Note: the PDK is modified. The flow below ran on ASAP7 with modified .lib files, in which the cells' delays, pin capacitances and power were randomly rescaled. The results are therefore not those of the original ASAP7. The other PDK files (.lef, .gds, wire RC) are unchanged.

--- src/rtl/serial_pattern_detector.sv ---
// Serial pattern detector: shifts in one bit per enabled clock, flags a
// match of the last WIDTH bits against PATTERN (overlapping), and keeps a
// saturating hit count. All outputs come straight from flops.
//
// Ports:
//   CLK    - clock, rising edge
//   RST_L  - asynchronous active-low reset
//   D      - serial data in
//   EN     - sample enable; low freezes the datapath
//   CLR    - synchronous clear, wins over EN
//   Q      - last sampled bit
//   SHIFT  - last WIDTH sampled bits, bit 0 newest
//   READY  - WIDTH bits captured since reset/clear
//   MATCH  - one-cycle hit pulse
//   COUNT  - saturating hit count
module serial_pattern_detector #(
    parameter int unsigned       WIDTH   = 4,
    parameter logic [WIDTH-1:0]  PATTERN = WIDTH'(4'b1011),
    parameter int unsigned       CNT_W   = 8
) (
    input  logic             CLK,
    input  logic             RST_L,
    input  logic             D,
    input  logic             EN,
    input  logic             CLR,
    output logic             Q,
    output logic [WIDTH-1:0] SHIFT,
    output logic             READY,
    output logic             MATCH,
    output logic [CNT_W-1:0] COUNT
);

    // Fill counter spans 0..WIDTH so the increment on the last fill edge never wraps.
    localparam int unsigned FILL_W = $clog2(WIDTH + 1);

    typedef enum logic {
        FILL = 1'b0,
        RUN  = 1'b1
    } state_t;

    state_t             state;
    state_t             state_n;
    logic [FILL_W-1:0]  fill;
    logic [FILL_W-1:0]  fill_n;
    logic               q_n;
    logic [WIDTH-1:0]   shift_n;
    logic               match_n;
    logic [CNT_W-1:0]   count_n;

    // State and datapath registers.
    always_ff @(posedge CLK or negedge RST_L) begin
        if (!RST_L) begin
            state <= FILL;
            fill  <= '0;
            Q     <= 1'b0;
            SHIFT <= '0;
            MATCH <= 1'b0;
            COUNT <= '0;
        end else begin
            state <= state_n;
            fill  <= fill_n;
            Q     <= q_n;
            SHIFT <= shift_n;
            MATCH <= match_n;
            COUNT <= count_n;
        end
    end

    // Next-state and next-output logic.
    always_comb begin
        state_n = state;
        fill_n  = fill;
        q_n     = Q;
        shift_n = SHIFT;
        match_n = 1'b0;
        count_n = COUNT;

        if (CLR) begin
            state_n = FILL;
            fill_n  = '0;
            q_n     = 1'b0;
            shift_n = '0;
            count_n = '0;
        end else if (EN) begin
            q_n     = D;
            shift_n = {SHIFT[WIDTH-2:0], D};
            if (state == FILL) begin
                fill_n = fill + FILL_W'(1);
                if (fill == FILL_W'(WIDTH - 1)) begin
                    state_n = RUN;
                end
            end
            // A hit only counts once the window is full, including the filling edge.
            match_n = (shift_n == PATTERN) && (state_n == RUN);
            if (match_n && (COUNT != {CNT_W{1'b1}})) begin
                count_n = COUNT + CNT_W'(1);
            end
        end
    end

    assign READY = (state == RUN);

endmodule
--- config.mk ---
export PLATFORM = asap7
export DESIGN_NAME = serial_pattern_detector
export DESIGN_NICKNAME = d
export VERILOG_FILES = /design/src/rtl/serial_pattern_detector.sv
export SDC_FILE = /design/constraint.sdc
export NUM_CORES = 1
export LEC_CHECK = 0
export ABC_AREA = 1
export BC_NLDM_LIB_FILES = /design/modified/asap7sc7p5t_AO_RVT_FF_nldm_211120.lib /design/modified/asap7sc7p5t_INVBUF_RVT_FF_nldm_220122.lib /design/modified/asap7sc7p5t_OA_RVT_FF_nldm_211120.lib /design/modified/asap7sc7p5t_SIMPLE_RVT_FF_nldm_211120.lib /design/modified/asap7sc7p5t_SEQ_RVT_FF_nldm_220123.lib
export BUFFER_PORTS_ARGS = -buffer_cell BUFx2_ASAP7_75t_R
export CAP_MARGIN = 20
export CORE_UTILIZATION = 47
export CORNER = BC
export DETAILED_ROUTE_END_ITERATION = 12
export PLACE_DENSITY = 0.79
export SLEW_MARGIN = 20
export SYNTH_ARGS = -nofsm -noshare
export SYNTH_HDL_FRONTEND = slang
export SYNTH_SLANG_ARGS = --single-unit
export TNS_END_PERCENT = 30
--- constraint.sdc ---
# times in ps, capacitances in fF
create_clock -name CLK -period 430 [get_ports CLK]
set_input_delay 43 -clock CLK [delete_from_list [all_inputs] [get_ports CLK]]
set_output_delay 43 -clock CLK [all_outputs]
set_load 0.5 [all_outputs]
--- asap7_excerpts/config.mk ---
# Some lines of asap7/config.mk
# A value set with ?= is a default, which the design's own settings replace.
export DONT_USE_CELLS          = *x1p*_ASAP7* *xp*_ASAP7*
export DONT_USE_CELLS          += SDF* ICG*
export MIN_ROUTING_LAYER       ?= M2
export MIN_CLK_ROUTING_LAYER   ?= M4
export MAX_ROUTING_LAYER       ?= M7
--- asap7_excerpts/tech.lef ---
# Some lines of asap7/lef/asap7_tech_1x_201209.lef
LAYER M2
  TYPE ROUTING ;
  DIRECTION HORIZONTAL ;
  WIDTH 0.018 ;
  PITCH 0.045 0.036 ;
END M2
LAYER M3
  TYPE ROUTING ;
  DIRECTION VERTICAL ;
  PITCH 0.036 ;
  WIDTH 0.018 ;
END M3
LAYER M4
  TYPE ROUTING ;
  DIRECTION HORIZONTAL ;
  PITCH 0.048 ;
  WIDTH 0.024 ;
END M4
LAYER M5
  TYPE ROUTING ;
  DIRECTION VERTICAL ;
  PITCH 0.048 ;
  WIDTH 0.024 ;
END M5
LAYER M6
  TYPE ROUTING ;
  DIRECTION HORIZONTAL ;
  PITCH 0.064 ;
  WIDTH 0.032 ;
END M6
LAYER M7
  TYPE ROUTING ;
  DIRECTION VERTICAL ;
  PITCH 0.064 ;
  WIDTH 0.032 ;
  TYPE ROUTING ;
  DIRECTION VERTICAL ;
END M7
# Some lines of asap7/lef/asap7sc7p5t_28_R_1x_220121a.lef
SITE asap7sc7p5t
  CLASS CORE ;
  SIZE 0.054 BY 0.270 ;
END asap7sc7p5t
--- asap7_excerpts/setRC.tcl ---
# Some lines of asap7/setRC.tcl
# kohm/um and fF/um, for estimates until the routed wires are extracted.
set_layer_rc -layer M2 -resistance 4.62311E-02 -capacitance 1.84542E-01
set_layer_rc -layer M3 -resistance 3.63251E-02 -capacitance 1.53955E-01
set_layer_rc -layer M4 -resistance 2.03083E-02 -capacitance 1.89434E-01
set_layer_rc -layer M5 -resistance 1.93005E-02 -capacitance 1.71593E-01
set_layer_rc -layer M6 -resistance 1.18619E-02 -capacitance 1.76146E-01
set_layer_rc -layer M7 -resistance 1.25311E-02 -capacitance 1.47030E-01
set_wire_rc -signal -resistance 3.23151E-02 -capacitance 1.73323E-01
set_wire_rc -clock -resistance 5.13971E-02 -capacitance 1.44549E-01
--- asap7_excerpts/modified/cells.lib ---
/* modified .lib: these are not the original PDK's values */
/* An excerpt, not the whole library; the values are the modified ones that the flow read. It holds,
   for a selection of cell families, the type with the most total area after synthesis (run 1). Some
   cells of the worst setup path after synthesis (run 1) are included. Some of that path's arcs have
   their delay table, with only the index points near the path's slews and loads. The other tables
   are samples, cut to their first index points. Units and nominal conditions, the same in each
   file, are given once. Everything else is left out. */
/* /design/modified/asap7sc7p5t_AO_RVT_FF_nldm_211120.lib (modified) */
library (asap7sc7p5t_AO_RVT_FF_nldm_211120) {
  delay_model : table_lookup;
  capacitive_load_unit (1,ff);
  leakage_power_unit : "1pW";
  time_unit : "1ps";
  voltage_unit : "1V";
  input_threshold_pct_fall : 50;
  input_threshold_pct_rise : 50;
  nom_voltage : 0.77;
  output_threshold_pct_fall : 50;
  output_threshold_pct_rise : 50;
  slew_lower_threshold_pct_fall : 10;
  slew_lower_threshold_pct_rise : 10;
  slew_upper_threshold_pct_fall : 90;
  slew_upper_threshold_pct_rise : 90;
  lu_table_template (delay_template_7x7_x1) {
    variable_1 : input_net_transition;
    variable_2 : total_output_net_capacitance;
  }
  cell (AO21x1_ASAP7_75t_R) {
    area : 0.08748;
    leakage_power () {
      value : 124.663;
    }
    pin (Y) {
      direction : output;
      function : "(A1 * A2) + (B)";
      timing () {
        related_pin : "A1";
        timing_sense : positive_unate;
        timing_type : combinational;
        cell_rise (delay_template_7x7_x1) {
          index_1 ("5, 10, 20");
          index_2 ("0.72, 1.44, 2.88");
          values ( \
            "20.5502, 24.3413, 31.1316", \
            "22.0134, 25.8107, 32.5921", \
            "24.4361, 28.3028, 35.1563" \
          );
        }
      }
    }
    pin (A1) {
      direction : input;
      capacitance : 0.638608;
    }
    pin (A2) {
      direction : input;
      capacitance : 0.653198;
    }
    pin (B) {
      direction : input;
      capacitance : 0.653497;
    }
  }
}
/* /design/modified/asap7sc7p5t_INVBUF_RVT_FF_nldm_220122.lib (modified) */
library (asap7sc7p5t_INVBUF_RVT_FF_nldm_211120) {
  lu_table_template (delay_template_7x7_x1) {
    variable_1 : input_net_transition;
    variable_2 : total_output_net_capacitance;
  }
  power_lut_template (power_template_7x7_x1) {
    variable_1 : input_transition_time;
    variable_2 : total_output_net_capacitance;
  }
  cell (BUFx2_ASAP7_75t_R) {
    area : 0.0729;
    leakage_power () {
      value : 118.291;
    }
    pin (Y) {
      direction : output;
      function : "A";
      timing () {
        related_pin : "A";
        timing_sense : positive_unate;
        timing_type : combinational;
        cell_rise (delay_template_7x7_x1) {
          index_1 ("5, 10, 20");
          index_2 ("1.44, 2.88");
          values ( \
            "12.9613, 15.2973", \
            "14.5188, 16.8487", \
            "17.2788, 19.5942" \
          );
        }
      }
    }
    pin (A) {
      direction : input;
      capacitance : 0.438552;
    }
  }
  cell (INVx1_ASAP7_75t_R) {
    area : 0.04374;
    leakage_power () {
      value : 37.1825;
    }
    pin (Y) {
      direction : output;
      function : "!A";
      timing () {
        related_pin : "A";
        timing_sense : negative_unate;
        timing_type : combinational;
        cell_fall (delay_template_7x7_x1) {
          index_1 ("10, 20, 40");
          index_2 ("1.44, 2.88, 5.76");
          values ( \
            "11.1908, 16.0313, 25.3442", \
            "14.3259, 20.246, 29.9614", \
            "18.3535, 26.359, 38.4224" \
          );
        }
      }
      internal_power () {
        related_pin : "A";
        rise_power (power_template_7x7_x1) {
          index_1 ("5, 10");
          index_2 ("0.72, 1.44");
          values ( \
            "0.157675, 0.162391", \
            "0.151814, 0.154652" \
          );
        }
      }
    }
    pin (A) {
      direction : input;
      capacitance : 0.50595;
    }
  }
}
/* /design/modified/asap7sc7p5t_OA_RVT_FF_nldm_211120.lib (modified) */
library (asap7sc7p5t_OA_RVT_FF_nldm_211120) {
  lu_table_template (delay_template_7x7_x1) {
    variable_1 : input_net_transition;
    variable_2 : total_output_net_capacitance;
  }
  cell (OAI21x1_ASAP7_75t_R) {
    area : 0.11664;
    leakage_power () {
      value : 109.89;
    }
    pin (Y) {
      direction : output;
      function : "(!A1 * !A2) + (!B)";
      timing () {
        related_pin : "A1";
        timing_sense : negative_unate;
        timing_type : combinational;
        cell_rise (delay_template_7x7_x1) {
          index_1 ("5, 10");
          index_2 ("0.72, 1.44");
          values ( \
            "10.3688, 12.9745", \
            "12.4161, 14.9809" \
          );
        }
      }
    }
    pin (A1) {
      direction : input;
      capacitance : 1.31356;
    }
    pin (A2) {
      direction : input;
      capacitance : 1.14366;
    }
    pin (B) {
      direction : input;
      capacitance : 1.46162;
    }
  }
}
/* /design/modified/asap7sc7p5t_SIMPLE_RVT_FF_nldm_211120.lib (modified) */
library (asap7sc7p5t_SIMPLE_RVT_FF_nldm_250407) {
  lu_table_template (delay_template_7x7) {
    variable_1 : input_net_transition;
    variable_2 : total_output_net_capacitance;
  }
  power_lut_template (power_template_7x7) {
    variable_1 : input_transition_time;
    variable_2 : total_output_net_capacitance;
  }
  cell (AND2x2_ASAP7_75t_R) {
    area : 0.08748;
    cell_leakage_power : 159.018;
    leakage_power () {
      value : 159.018;
    }
    pin (Y) {
      direction : output;
      function : "(A * B)";
      timing () {
        related_pin : "A";
        timing_sense : positive_unate;
        timing_type : combinational;
        cell_rise (delay_template_7x7) {
          index_1 ("5, 10");
          index_2 ("1.44, 2.88, 5.76");
          values ( \
            "24.7751, 29.0173, 36.3352", \
            "26.4287, 30.6669, 37.9751" \
          );
        }
      }
    }
    pin (A) {
      direction : input;
      capacitance : 0.571182;
    }
    pin (B) {
      direction : input;
      capacitance : 0.582781;
    }
  }
  cell (NAND2x1_ASAP7_75t_R) {
    area : 0.08748;
    cell_leakage_power : 81.7855;
    leakage_power () {
      value : 81.7855;
    }
    pin (Y) {
      direction : output;
      function : "(!A) + (!B)";
      timing () {
        related_pin : "B";
        timing_sense : negative_unate;
        timing_type : combinational;
        cell_fall (delay_template_7x7) {
          index_1 ("20, 40");
          index_2 ("0.72, 1.44");
          values ( \
            "8.80597, 11.6516", \
            "10.5462, 14.3651" \
          );
        }
      }
      internal_power () {
        related_pin : "B";
        rise_power (power_template_7x7) {
          index_1 ("5, 10");
          index_2 ("0.72, 1.44");
          values ( \
            "0.393668, 0.430406", \
            "0.359048, 0.390923" \
          );
        }
      }
    }
    pin (A) {
      direction : input;
      capacitance : 0.809235;
    }
    pin (B) {
      direction : input;
      capacitance : 0.810412;
    }
  }
  cell (NAND2x2_ASAP7_75t_R) {
    area : 0.1458;
    pin (Y) {
      direction : output;
      function : "(!A) + (!B)";
      timing () {
        related_pin : "A";
        timing_sense : negative_unate;
        timing_type : combinational;
        cell_fall (delay_template_7x7) {
          index_1 ("10, 20, 40");
          index_2 ("5.76, 11.52");
          values ( \
            "13.0574, 19.9405", \
            "15.117, 22.2644", \
            "18.0571, 26.2163" \
          );
        }
      }
      timing () {
        related_pin : "B";
        timing_sense : negative_unate;
        timing_type : combinational;
        cell_rise (delay_template_7x7) {
          index_1 ("20, 40");
          index_2 ("2.88, 5.76, 11.52");
          values ( \
            "15.1688, 20.3791, 29.5191", \
            "20.0105, 26.8495, 37.5623" \
          );
        }
      }
    }
    pin (A) {
      direction : input;
      capacitance : 1.57432;
    }
    pin (B) {
      direction : input;
      capacitance : 1.66632;
    }
  }
  cell (NOR2x1_ASAP7_75t_R) {
    area : 0.08748;
    cell_leakage_power : 57.7999;
    leakage_power () {
      value : 57.7999;
    }
    pin (Y) {
      direction : output;
      function : "(!A * !B)";
    }
    pin (A) {
      direction : input;
      capacitance : 1.04586;
    }
    pin (B) {
      direction : input;
      capacitance : 1.06002;
    }
  }
  cell (NOR2x2_ASAP7_75t_R) {
    area : 0.1458;
    pin (Y) {
      direction : output;
      function : "(!A * !B)";
      timing () {
        related_pin : "A";
        timing_sense : negative_unate;
        timing_type : combinational;
        cell_fall (delay_template_7x7) {
          index_1 ("20, 40, 80");
          index_2 ("1.44, 2.88");
          values ( \
            "16.9306, 20.5716", \
            "21.7685, 26.5574", \
            "28.3398, 34.5257" \
          );
        }
      }
    }
    pin (A) {
      direction : input;
      capacitance : 2.02398;
    }
    pin (B) {
      direction : input;
      capacitance : 2.13752;
    }
  }
  cell (TIEHIx1_ASAP7_75t_R) {
    area : 0.04374;
    cell_leakage_power : 0.726471;
    leakage_power () {
      value : 0.726471;
    }
    pin (H) {
      direction : output;
      function : "1";
    }
  }
  cell (XOR2x2_ASAP7_75t_R) {
    area : 0.16038;
    cell_leakage_power : 258.661;
    leakage_power () {
      value : 258.661;
    }
    pin (Y) {
      direction : output;
      function : "(A * !B) + (!A * B)";
      timing () {
        related_pin : "A";
        timing_sense : non_unate;
        timing_type : combinational;
        cell_rise (delay_template_7x7) {
          index_1 ("5, 10, 20");
          index_2 ("1.44, 2.88, 5.76");
          values ( \
            "39.9005, 44.3661, 51.9678", \
            "42.4351, 46.9078, 54.5079", \
            "46.843, 51.3194, 58.9244" \
          );
        }
      }
    }
    pin (A) {
      direction : input;
      capacitance : 0.826536;
    }
    pin (B) {
      direction : input;
      capacitance : 0.897844;
    }
  }
}
/* /design/modified/asap7sc7p5t_SEQ_RVT_FF_nldm_220123.lib (modified) */
library (asap7sc7p5t_SEQ_RVT_FF_nldm_220123) {
  lu_table_template (delay_template_7x7) {
    variable_1 : input_net_transition;
    variable_2 : total_output_net_capacitance;
  }
  power_lut_template (passive_power_template_7x1) {
    variable_1 : input_transition_time;
  }
  cell (DFFASRHQNx1_ASAP7_75t_R) {
    area : 0.37908;
    leakage_power () {
      value : 301.26;
    }
    pin (QN) {
      direction : output;
      function : "IQN";
      timing () {
        related_pin : "CLK";
        timing_sense : non_unate;
        timing_type : rising_edge;
        cell_rise (delay_template_7x7) {
          index_1 ("5, 10");
          index_2 ("1.44, 2.88, 5.76");
          values ( \
            "48.571, 55.5665, 67.1801", \
            "50.4012, 57.4001, 69.0113" \
          );
        }
      }
    }
    pin (CLK) {
      direction : input;
      capacitance : 0.457868;
      internal_power () {
        when : "(!D * !RESETN * !SETN * !QN)";
        rise_power (passive_power_template_7x1) {
          index_1 ("5, 10, 20");
          values ( \
            "0.398055, 0.392295, 0.386717" \
          );
        }
      }
    }
    pin (D) {
      direction : input;
      capacitance : 0.56732;
    }
    pin (RESETN) {
      direction : input;
      capacitance : 0.730647;
    }
    pin (SETN) {
      direction : input;
      capacitance : 1.05966;
    }
    ff (IQN,IQNN) {
      clear : "!SETN";
      clocked_on : "CLK";
      next_state : "!D";
      preset : "!RESETN";
    }
  }
}
The following results are with the modified .lib, not the original.
# Cells and area after synthesis (run 1), for the excerpt's cell types
[synth_cells_by_type]
columns = ["cell_type", "count", "total_area_um2"]
rows = [
  ["DFFASRHQNx1", 17, 6.444],
  ["NAND2x1", 31, 2.712],
  ["NAND2x2", 9, 1.312],
  ["INVx1", 24, 1.050],
  ["XOR2x2", 4, 0.642],
  ["NOR2x1", 7, 0.612],
  ["NOR2x2", 3, 0.437],
  ["AO21x1", 4, 0.350],
  ["OAI21x1", 2, 0.233],
  ["BUFx2", 3, 0.219],
  ["AND2x2", 2, 0.175],
  ["TIEHIx1", 1, 0.044],
  ["types not in the excerpt (10)", 29, 3.528],
  ["total", 136, 17.758],
]

# Cell delays on the worst setup path before layout (run 1)
# Ideal clock, no wire load.
[synth_launch]
path_kind = "flip-flop to flip-flop"
launch_clock_arrival_ps = 0.0
[synth_arcs]
columns = ["cell_type", "pins", "edge_in_out", "input_slew_ps", "load_fF", "arc_delay_ps", "out_arrival_ps"]
rows = [
  ["DFFASRHQNx1", "CLK->QN", "rise->rise", 0.0, 4.03, 58.4, 58.4],
  ["NOR2x2", "A->Y", "rise->fall", 40.8, 2.42, 25.2, 83.6],
  ["NAND2x1", "B->Y", "fall->rise", 27.7, 1.27, 16.0, 99.6],
  ["INVx1", "A->Y", "rise->fall", 18.1, 1.59, 14.3, 113.9],
  ["NAND3x1", "B->Y", "fall->rise", 17.3, 1.57, 18.4, 132.3],
  ["NAND2x2", "A->Y", "rise->fall", 23.5, 9.12, 19.9, 152.2],
  ["NAND2x2", "B->Y", "fall->rise", 30.0, 7.19, 26.1, 178.3],
  ["NAND2x1", "B->Y", "rise->fall", 34.0, 0.81, 10.5, 188.7],
  ["NAND2x1", "B->Y", "fall->rise", 14.0, 0.57, 9.6, 198.3],
]
[synth_path_end]
t_arrival_ps = 198.3
required_ps = 411.8
slack_ps = 213.4

The following results are with the modified .lib, not the original.
==> results of run 1 <==
registers in the layout, summed over array words and instances (netlist names):
register	cells
MATCH	1
SHIFT	4
READY	1
COUNT	8
fill	3
logic make-up (layout without fill, tap and decap cells):
logic type,after synthesis,after routing
compound gates,9,9
flops,17,17
xor+xnor,4,4
buf+inv,39,58
simple gates,66,66
other cells,1,17
placed cells by master, fill, tap and decap left out:
cell	count
OA211x2	1
INVx6	1
XOR2x2	4
NAND3x1	11
AND3x1	2
AO22x1	2
AND2x2	2
NAND3x2	1
OAI21x1	2
NAND2x2	9
INVx1	24
NAND2x1	31
DFFASRHQNx1	17
INVx4	1
NOR2x2	3
AO21x1	4
NOR2x1	7
BUFx2	22
TIEHIx1	17
INVx3	4
INVx2	6
power by group:
group	internal (mW)	leakage, nW	switching, mW	total (mW)
logic	0.0128	10.7	0.0124	0.0253
clock network	0.0165	0.233	0.0188	0.0354
registers	0.0462	2.76	0.00275	0.0489
total	0.0755	13.7	0.0340	0.110
routing by layer:
| metal | share of wire, % | global-route usage [%] |
|---|---|---|
| M7 | 0 | 0 |
| M6 | 0 | 0 |
| M5 | 6.4 | 2.794 |
| M4 | 5.6 | 1.238 |
| M3 | 52 | 11.80 |
| M2 | 36 | 10.45 |
synthesized netlist by cell type (2+ instances only):
| master | count | area share, % |
|---|---|---|
| AND2x2 | 2 | 0.99 |
| AND3x1 | 2 | 0.99 |
| AO21x1 | 4 | 2.0 |
| AO22x1 | 2 | 1.5 |
| BUFx2 | 3 | 1.2 |
| DFFASRHQNx1 | 17 | 36 |
| INVx1 | 24 | 5.9 |
| INVx2 | 6 | 2.0 |
| INVx3 | 3 | 1.2 |
| NAND2x1 | 31 | 15 |
| NAND2x2 | 9 | 7.4 |
| NAND3x1 | 11 | 9.9 |
| NOR2x1 | 7 | 3.4 |
| NOR2x2 | 3 | 2.5 |
| OAI21x1 | 2 | 1.3 |
| XOR2x2 | 4 | 3.6 |
cell type report:
| class | instances | area [um^2] | share of cell area (%) |
|---|---|---|---|
| Clock buffer | 3 | 0.2187 | 1.039 |
| Clock inverter | 1 | 0.07290 | 0.3463 |
| Inverter | 35 | 1.823 | 8.657 |
| Tie cell | 17 | 0.7436 | 3.532 |
| Multi-Input combinational cell | 79 | 9.083 | 43.14 |
| Tap cell | 44 | 1.283 | 6.094 |
| Sequential cell | 17 | 6.444 | 30.61 |
| Timing Repair Buffer | 19 | 1.385 | 6.579 |
final timing paths:
path	start	end	slack, ps	cells past startpoint
max reg2reg	COUNT[0]$_DFFE_PN0P_	COUNT[4]$_DFFE_PN0P_	189	8
max	COUNT[0]$_DFFE_PN0P_	COUNT[4]$_DFFE_PN0P_	189	8
min	RST_L	COUNT[6]$_DFFE_PN0P_	8	1
max in group asynchronous	RST_L	fill[2]$_DFFE_PN0P_	409	1
min reg2reg	fill[1]$_DFFE_PN0P_	fill[1]$_DFFE_PN0P_	64	2
min in group CLK	CLR	fill[2]$_DFFE_PN0P_	37	3
worst register-to-register path, stage delays in order, from the launching register on:
cell         delay (ps)
DFFASRHQNx1          68
NOR2x2               29
NAND2x1              17
INVx1                15
NAND3x1              19
NAND2x2              21
NAND2x2              31
NAND2x1              14
NAND2x1              11
==> results.cfg, run 1 <==
[timing]
worst_pin_slew_ps = 192.0
maxSlewViolCount = 0
relSlewSlack_pct = 40.01
setup_viol = 0
fin_skew_ps = 2.650
finalCritPeriodShare_pct = 56.11
worst_slack_ps = 188.7
rsz0062_at_grt = no
period_minus_slack_ps = 241.3
fmax_mhz = 4145
hold_ws_ps = 8.347
setup_tns_ps = 0
hold_violations = 0

[die]
rows = 22
io_pins = 20
core_area_um2 = 36.25
die_y_um = 8.146
die_x_um = 8.146
die_area_um2 = 66.36
initial_core_util_pct = 48.99

[yosys]
synth-compound-area-share_pct = 5.419
ys.flop_type = DFFASRHQNx1
synth_xor_xnor_area_share_pct = 3.612
yosysWarnings = 1
synth_cell_types = 22
async_flop_share_pct = 100.0
synthCells = 136
synth_comb_area_leader = simple AND/OR/NAND/NOR gates
synth-simple-area-share_pct = 42.12
syn_avg_cell_area_um2 = 0.1306
synth_area_um2 = 17.76
yosysSeqAreaShare_pct = 36.29
synth-seq-cells = 17
synthAdderAreaFrac_pct = 0

[drt]
wl_um = 266
first_iter_violations = 30
vias_per_cell = 5.070
wl_m2_um = 95
dr.pass1.iters = 2
wl_m4_um = 15
vias = 1090
drc_errors = 0
m3_length_um = 138
avgRoutedWirePerCell_um = 1.237
drtAntennaViolNets = 0

[placed_design]
place_hpwl_um = 217.1
place_inst = 211
routabilityCongestion = 0.4689
placed_area_um2 = 20.76
pre_cts_slack_ps = 179.4
portBuffers = 19

[global_routing]
grt_pass1_wl_um = 466
grt_start_max_net_pins = 23
overflow = 0
gr-usage-all-layers_pct = 5.402
grt_pass1_vias = 1112

[clock_tree]
cts_tree = done
cts_made_buffers = 3
hold_buffers = 0
clk_pin_slew_worst_paths_ps = 23
cts.sinks = 17
clockBufferDepth = 2
insertion_delay_ps = 33
root_buffer = BUFx2
cts_resized = 0
h-tree-depth = 1
cts_setup_buffers = 0

[worst_setup_path]
arrival_ps = 258
critPathTopFamily = simple AND/OR/NAND/NOR gates
max_stage_delay_ps = 68
crit_fanout = 8
critPathLaunchType = register
cp_cell_sequence = NOR2x2, NAND2x1, INVx1, NAND3x1, NAND2x2, NAND2x2, NAND2x1, NAND2x1
crit_top_cell = NAND2x1
crit_required_ps = 447
path_buf_inv = 1
cp-end-kind = register
crit_slowest_cell = DFFASRHQNx1
worst-setup-path-type = register to register

[pwr]
power_density_mw_per_mm2 = 5204
power_mw = 0.1096
p_leak_nw = 13.68
peakVddDrop_mv = 1.712

[cells_and_area]
design_area_um2 = 21.05
fin_util_pct = 58.09
drive_gt1_share_pct = 31.58
final_cells = 215
nets = 177
nFillCells = 206
synthToLayoutAreaGrowth_pct = 18.56
insertedDiodeCount = 0

[status]
status = finished, final reports clean

[hold_path]
hold_class = primary input to asynchronous set/reset pin

[job]
max-cap-violations = 0
Note: power is estimated with default switching activity, not from simulation.
==> inputs of run 2 (changes only) <==
--- a/config.mk
+++ b/config.mk
@@ -5,14 +5,14 @@
 export SDC_FILE = /design/constraint.sdc
 export NUM_CORES = 1
 export LEC_CHECK = 0
-export ABC_AREA = 1
+export ABC_AREA = 0
 export BC_NLDM_LIB_FILES = /design/modified/asap7sc7p5t_AO_RVT_FF_nldm_211120.lib /design/modified/asap7sc7p5t_INVBUF_RVT_FF_nldm_220122.lib /design/modified/asap7sc7p5t_OA_RVT_FF_nldm_211120.lib /design/modified/asap7sc7p5t_SIMPLE_RVT_FF_nldm_211120.lib /design/modified/asap7sc7p5t_SEQ_RVT_FF_nldm_220123.lib
 export BUFFER_PORTS_ARGS = -buffer_cell BUFx2_ASAP7_75t_R
 export CAP_MARGIN = 20
 export CORE_UTILIZATION = 47
 export CORNER = BC
 export DETAILED_ROUTE_END_ITERATION = 12
-export PLACE_DENSITY = 0.79
+export PLACE_DENSITY = 0.81
 export SLEW_MARGIN = 20
 export SYNTH_ARGS = -nofsm -noshare
 export SYNTH_HDL_FRONTEND = slang
==> constraint.sdc (replaced) <==
# times in ps, capacitances in fF
create_clock -name CLK -period 230 [get_ports CLK]
set_input_delay 23 -clock CLK [delete_from_list [all_inputs] [get_ports CLK]]
set_output_delay 23 -clock CLK [all_outputs]
set_load 0.5 [all_outputs]
The following results are with the modified .lib, not the original.
==> run 2 against run 1 <==
Wire length shrank 11%. Power grew 76%. Design area is 14% lower. Sequential power grew 69%. Combinational power up 29%. Die area decreased by 21%.
==> results.cfg, run 2 <==
[status]
status = finished, final reports clean

[global_routing]
grt_start_max_net_pins = 18
grt_pass1_vias = 1005
grt_pass1_wl_um = 427
gr-usage-all-layers_pct = 6.370
overflow = 0

[clock_tree]
clk_pin_slew_worst_paths_ps = 21
cts_tree = done
insertion_delay_ps = 32
h-tree-depth = 1
cts.sinks = 17
cts_made_buffers = 3
clockBufferDepth = 2
cts_resized = 0
root_buffer = BUFx2

[cells_and_area]
nets = 157
seqCellArea_um2 = 6.444
fin_util_pct = 68.37
multi_input_area_um2 = 5.293
regMostFlops = COUNT
final_common_cell = BUFx2
synthToLayoutAreaGrowth_pct = 40.27
reg.largest.list = COUNT (8), SHIFT (4), fill (3)
insertedDiodeCount = 0
layout_common_cells = BUFx2 (24), BUFx3 (22), DFFASRHQNx1 (17), TIEHIx1 (17), INVx1 (16)
largest_reg_flops = 8
drive_gt1_share_pct = 43.05
nFillCells = 145

[pwr]
comb_power_share_pct = 16.9
p_leak_nw = 14.11
power_frac_seq_pct = 42.8
p_clk_share_pct = 40.3
p_sw_mw = 0.04863
power_density_mw_per_mm2 = 10600
p_int_mw = 0.1442
p_sw_share_pct = 25.22
peakVddDrop_mv = 5.561

[worst_setup_path]
crit_required_ps = 247
cp-end-kind = register
max_stage_delay_ps = 52
rr_worst_depth = 6
cp_cell_sequence = OR4x1, INVx2, BUFx3, AND3x1, AO21x1, AND3x1
crit_fanout = 3
arrival_ps = 245
crit_slowest_cell = DFFASRHQNx1
crit_top_cell = AND3x1
worst-setup-path-type = register to register
critPathLaunchType = register

[timing]
finalCritPeriodShare_pct = 99.01
rsz0062_at_grt = yes
relSlewSlack_pct = 83.64
hold_violations = 0
fmax_mhz = 4391
fin_skew_ps = 1.992
setup_viol = 0
maxSlewViolCount = 0
period_minus_slack_ps = 227.7
worst_pin_slew_ps = 52.36
worst_slack_ps = 2.281

[die]
initial_core_util_pct = 48.74
die_x_um = 7.251
io_pins = 20
die_y_um = 7.251
die_area_um2 = 52.58
rows = 19
core_area_um2 = 26.59

[yosys]
synth_top_cell_area_share_pct = 49.72
yosysWarnings = 1
yosysSeqAreaShare_pct = 49.72
async_flop_share_pct = 100.0
synthCells = 92
synth_top_area_cell = DFFASRHQNx1
yosysMostFrequentCell = DFFASRHQNx1
synth_area_um2 = 12.96
syn_avg_cell_area_um2 = 0.1409
ys.flop_type = DFFASRHQNx1
synth_cell_types = 24
synth.area.top_cells = DFFASRHQNx1 (50%), INVx1 (5.4%), NAND2x1 (5.4%)
ys_top_cells_by_count = DFFASRHQNx1 (17), INVx1 (16), NAND2x1 (8), AND3x1 (6)
synth-seq-cells = 17

[drt]
vias = 1024
wl_um = 238
dr.pass1.iters = 3
avgRoutedWirePerCell_um = 1.259
first_iter_violations = 45
drc_errors = 0
vias_per_cell = 5.418
drtAntennaViolNets = 0

[placed_design]
portBuffers = 19
pre_cts_slack_ps = 4.616
place_hpwl_um = 185.7
routabilityCongestion = 0.4606

[job]
max-cap-violations = 0

[hold_path]
hold_class = primary input to register
hold_depth = 2
[run 2: final cells by class]
| class | instances | share of cell area (%) |
|---|---|---|
| well taps | 38 | 6.095 |
| tie cells | 17 | 4.090 |
| multi-input cells | 52 | 29.11 |
| inverters | 18 | 4.491 |
| repair buffers | 43 | 19.01 |
| flip-flops and latches | 17 | 35.44 |
| clock buffers | 4 | 1.764 |
[run 2: logic make-up after synthesis]
family / after synthesis / share of synthesized area [%]
other: 1 / 0.3375
buffers and inverters: 22 / 9.111
xor gates and xnor gates: 1 / 1.350
and+or+nand+nor: 34 / 24.41
DFF: 17 / 49.72
AOI/OAI and AO/OA: 17 / 15.07
[run 2: critical path: cells and delay by family (launching register included)]
kind / cells / cell delay, ps
and+or+nand+nor: 3 / 105
buffers and inverters: 2 / 26
DFF: 1 / 52
AOI/OAI and AO/OA: 1 / 28
[run 2: worst paths after layout]
kind                                       from                    to  slack, ps
max                        COUNT[1]$_DFFE_PN0P_  COUNT[5]$_DFFE_PN0P_          2
min                                         CLR  COUNT[7]$_DFFE_PN0P_          7
max reg2reg                COUNT[1]$_DFFE_PN0P_  COUNT[5]$_DFFE_PN0P_          2
min reg2reg                COUNT[7]$_DFFE_PN0P_  COUNT[7]$_DFFE_PN0P_         64
max in group asynchronous                 RST_L  SHIFT[3]$_DFFE_PN0P_        205
min in group asynchronous                 RST_L  COUNT[4]$_DFFE_PN0P_         11
[run 2: metal layers]
metal / global-route usage [%] / wire length (um)
M7: 0 / 0
M6: 0 / 0
M5: 3.405 / 15
M4: 1.543 / 18
M3: 13.04 / 123
M2: 13.30 / 80
[run 2: timing repair]
action | CTS | global route
endpoints found under the setup margin | 0 | 3
setup buffers | 0 | 2
endpoints found under the hold margin | 17 | 2
hold buffers | 1 | 1
[run 2: power groups by stage]
stage                     clock [mW]  sequential, mW  combinational [mW]
after global routing          0.0814          0.0825              0.0342
after detailed placement           0          0.0850              0.0315
after global placement             0          0.0849              0.0311
after CTS                     0.0776          0.0825              0.0321
final                         0.0777          0.0824              0.0326
after floorplan                    0          0.0852              0.0190
[run 2: stage by stage]
step	hold WS, ps	TNS (ps)	cell area, um^2	std cells	power (mW)
finish	7.038	0	18.18	189	0.1928
global route	7.358	-7.700	18.18	189	0.1980
CTS	1.473	0	17.93	186	0.1921
detailed placement	25.35	0	17.54	181	0.1165
global placement	24.56	0	17.54	181	0.1160
floorplan	2.716	-7.524	13.66	108	0.1042
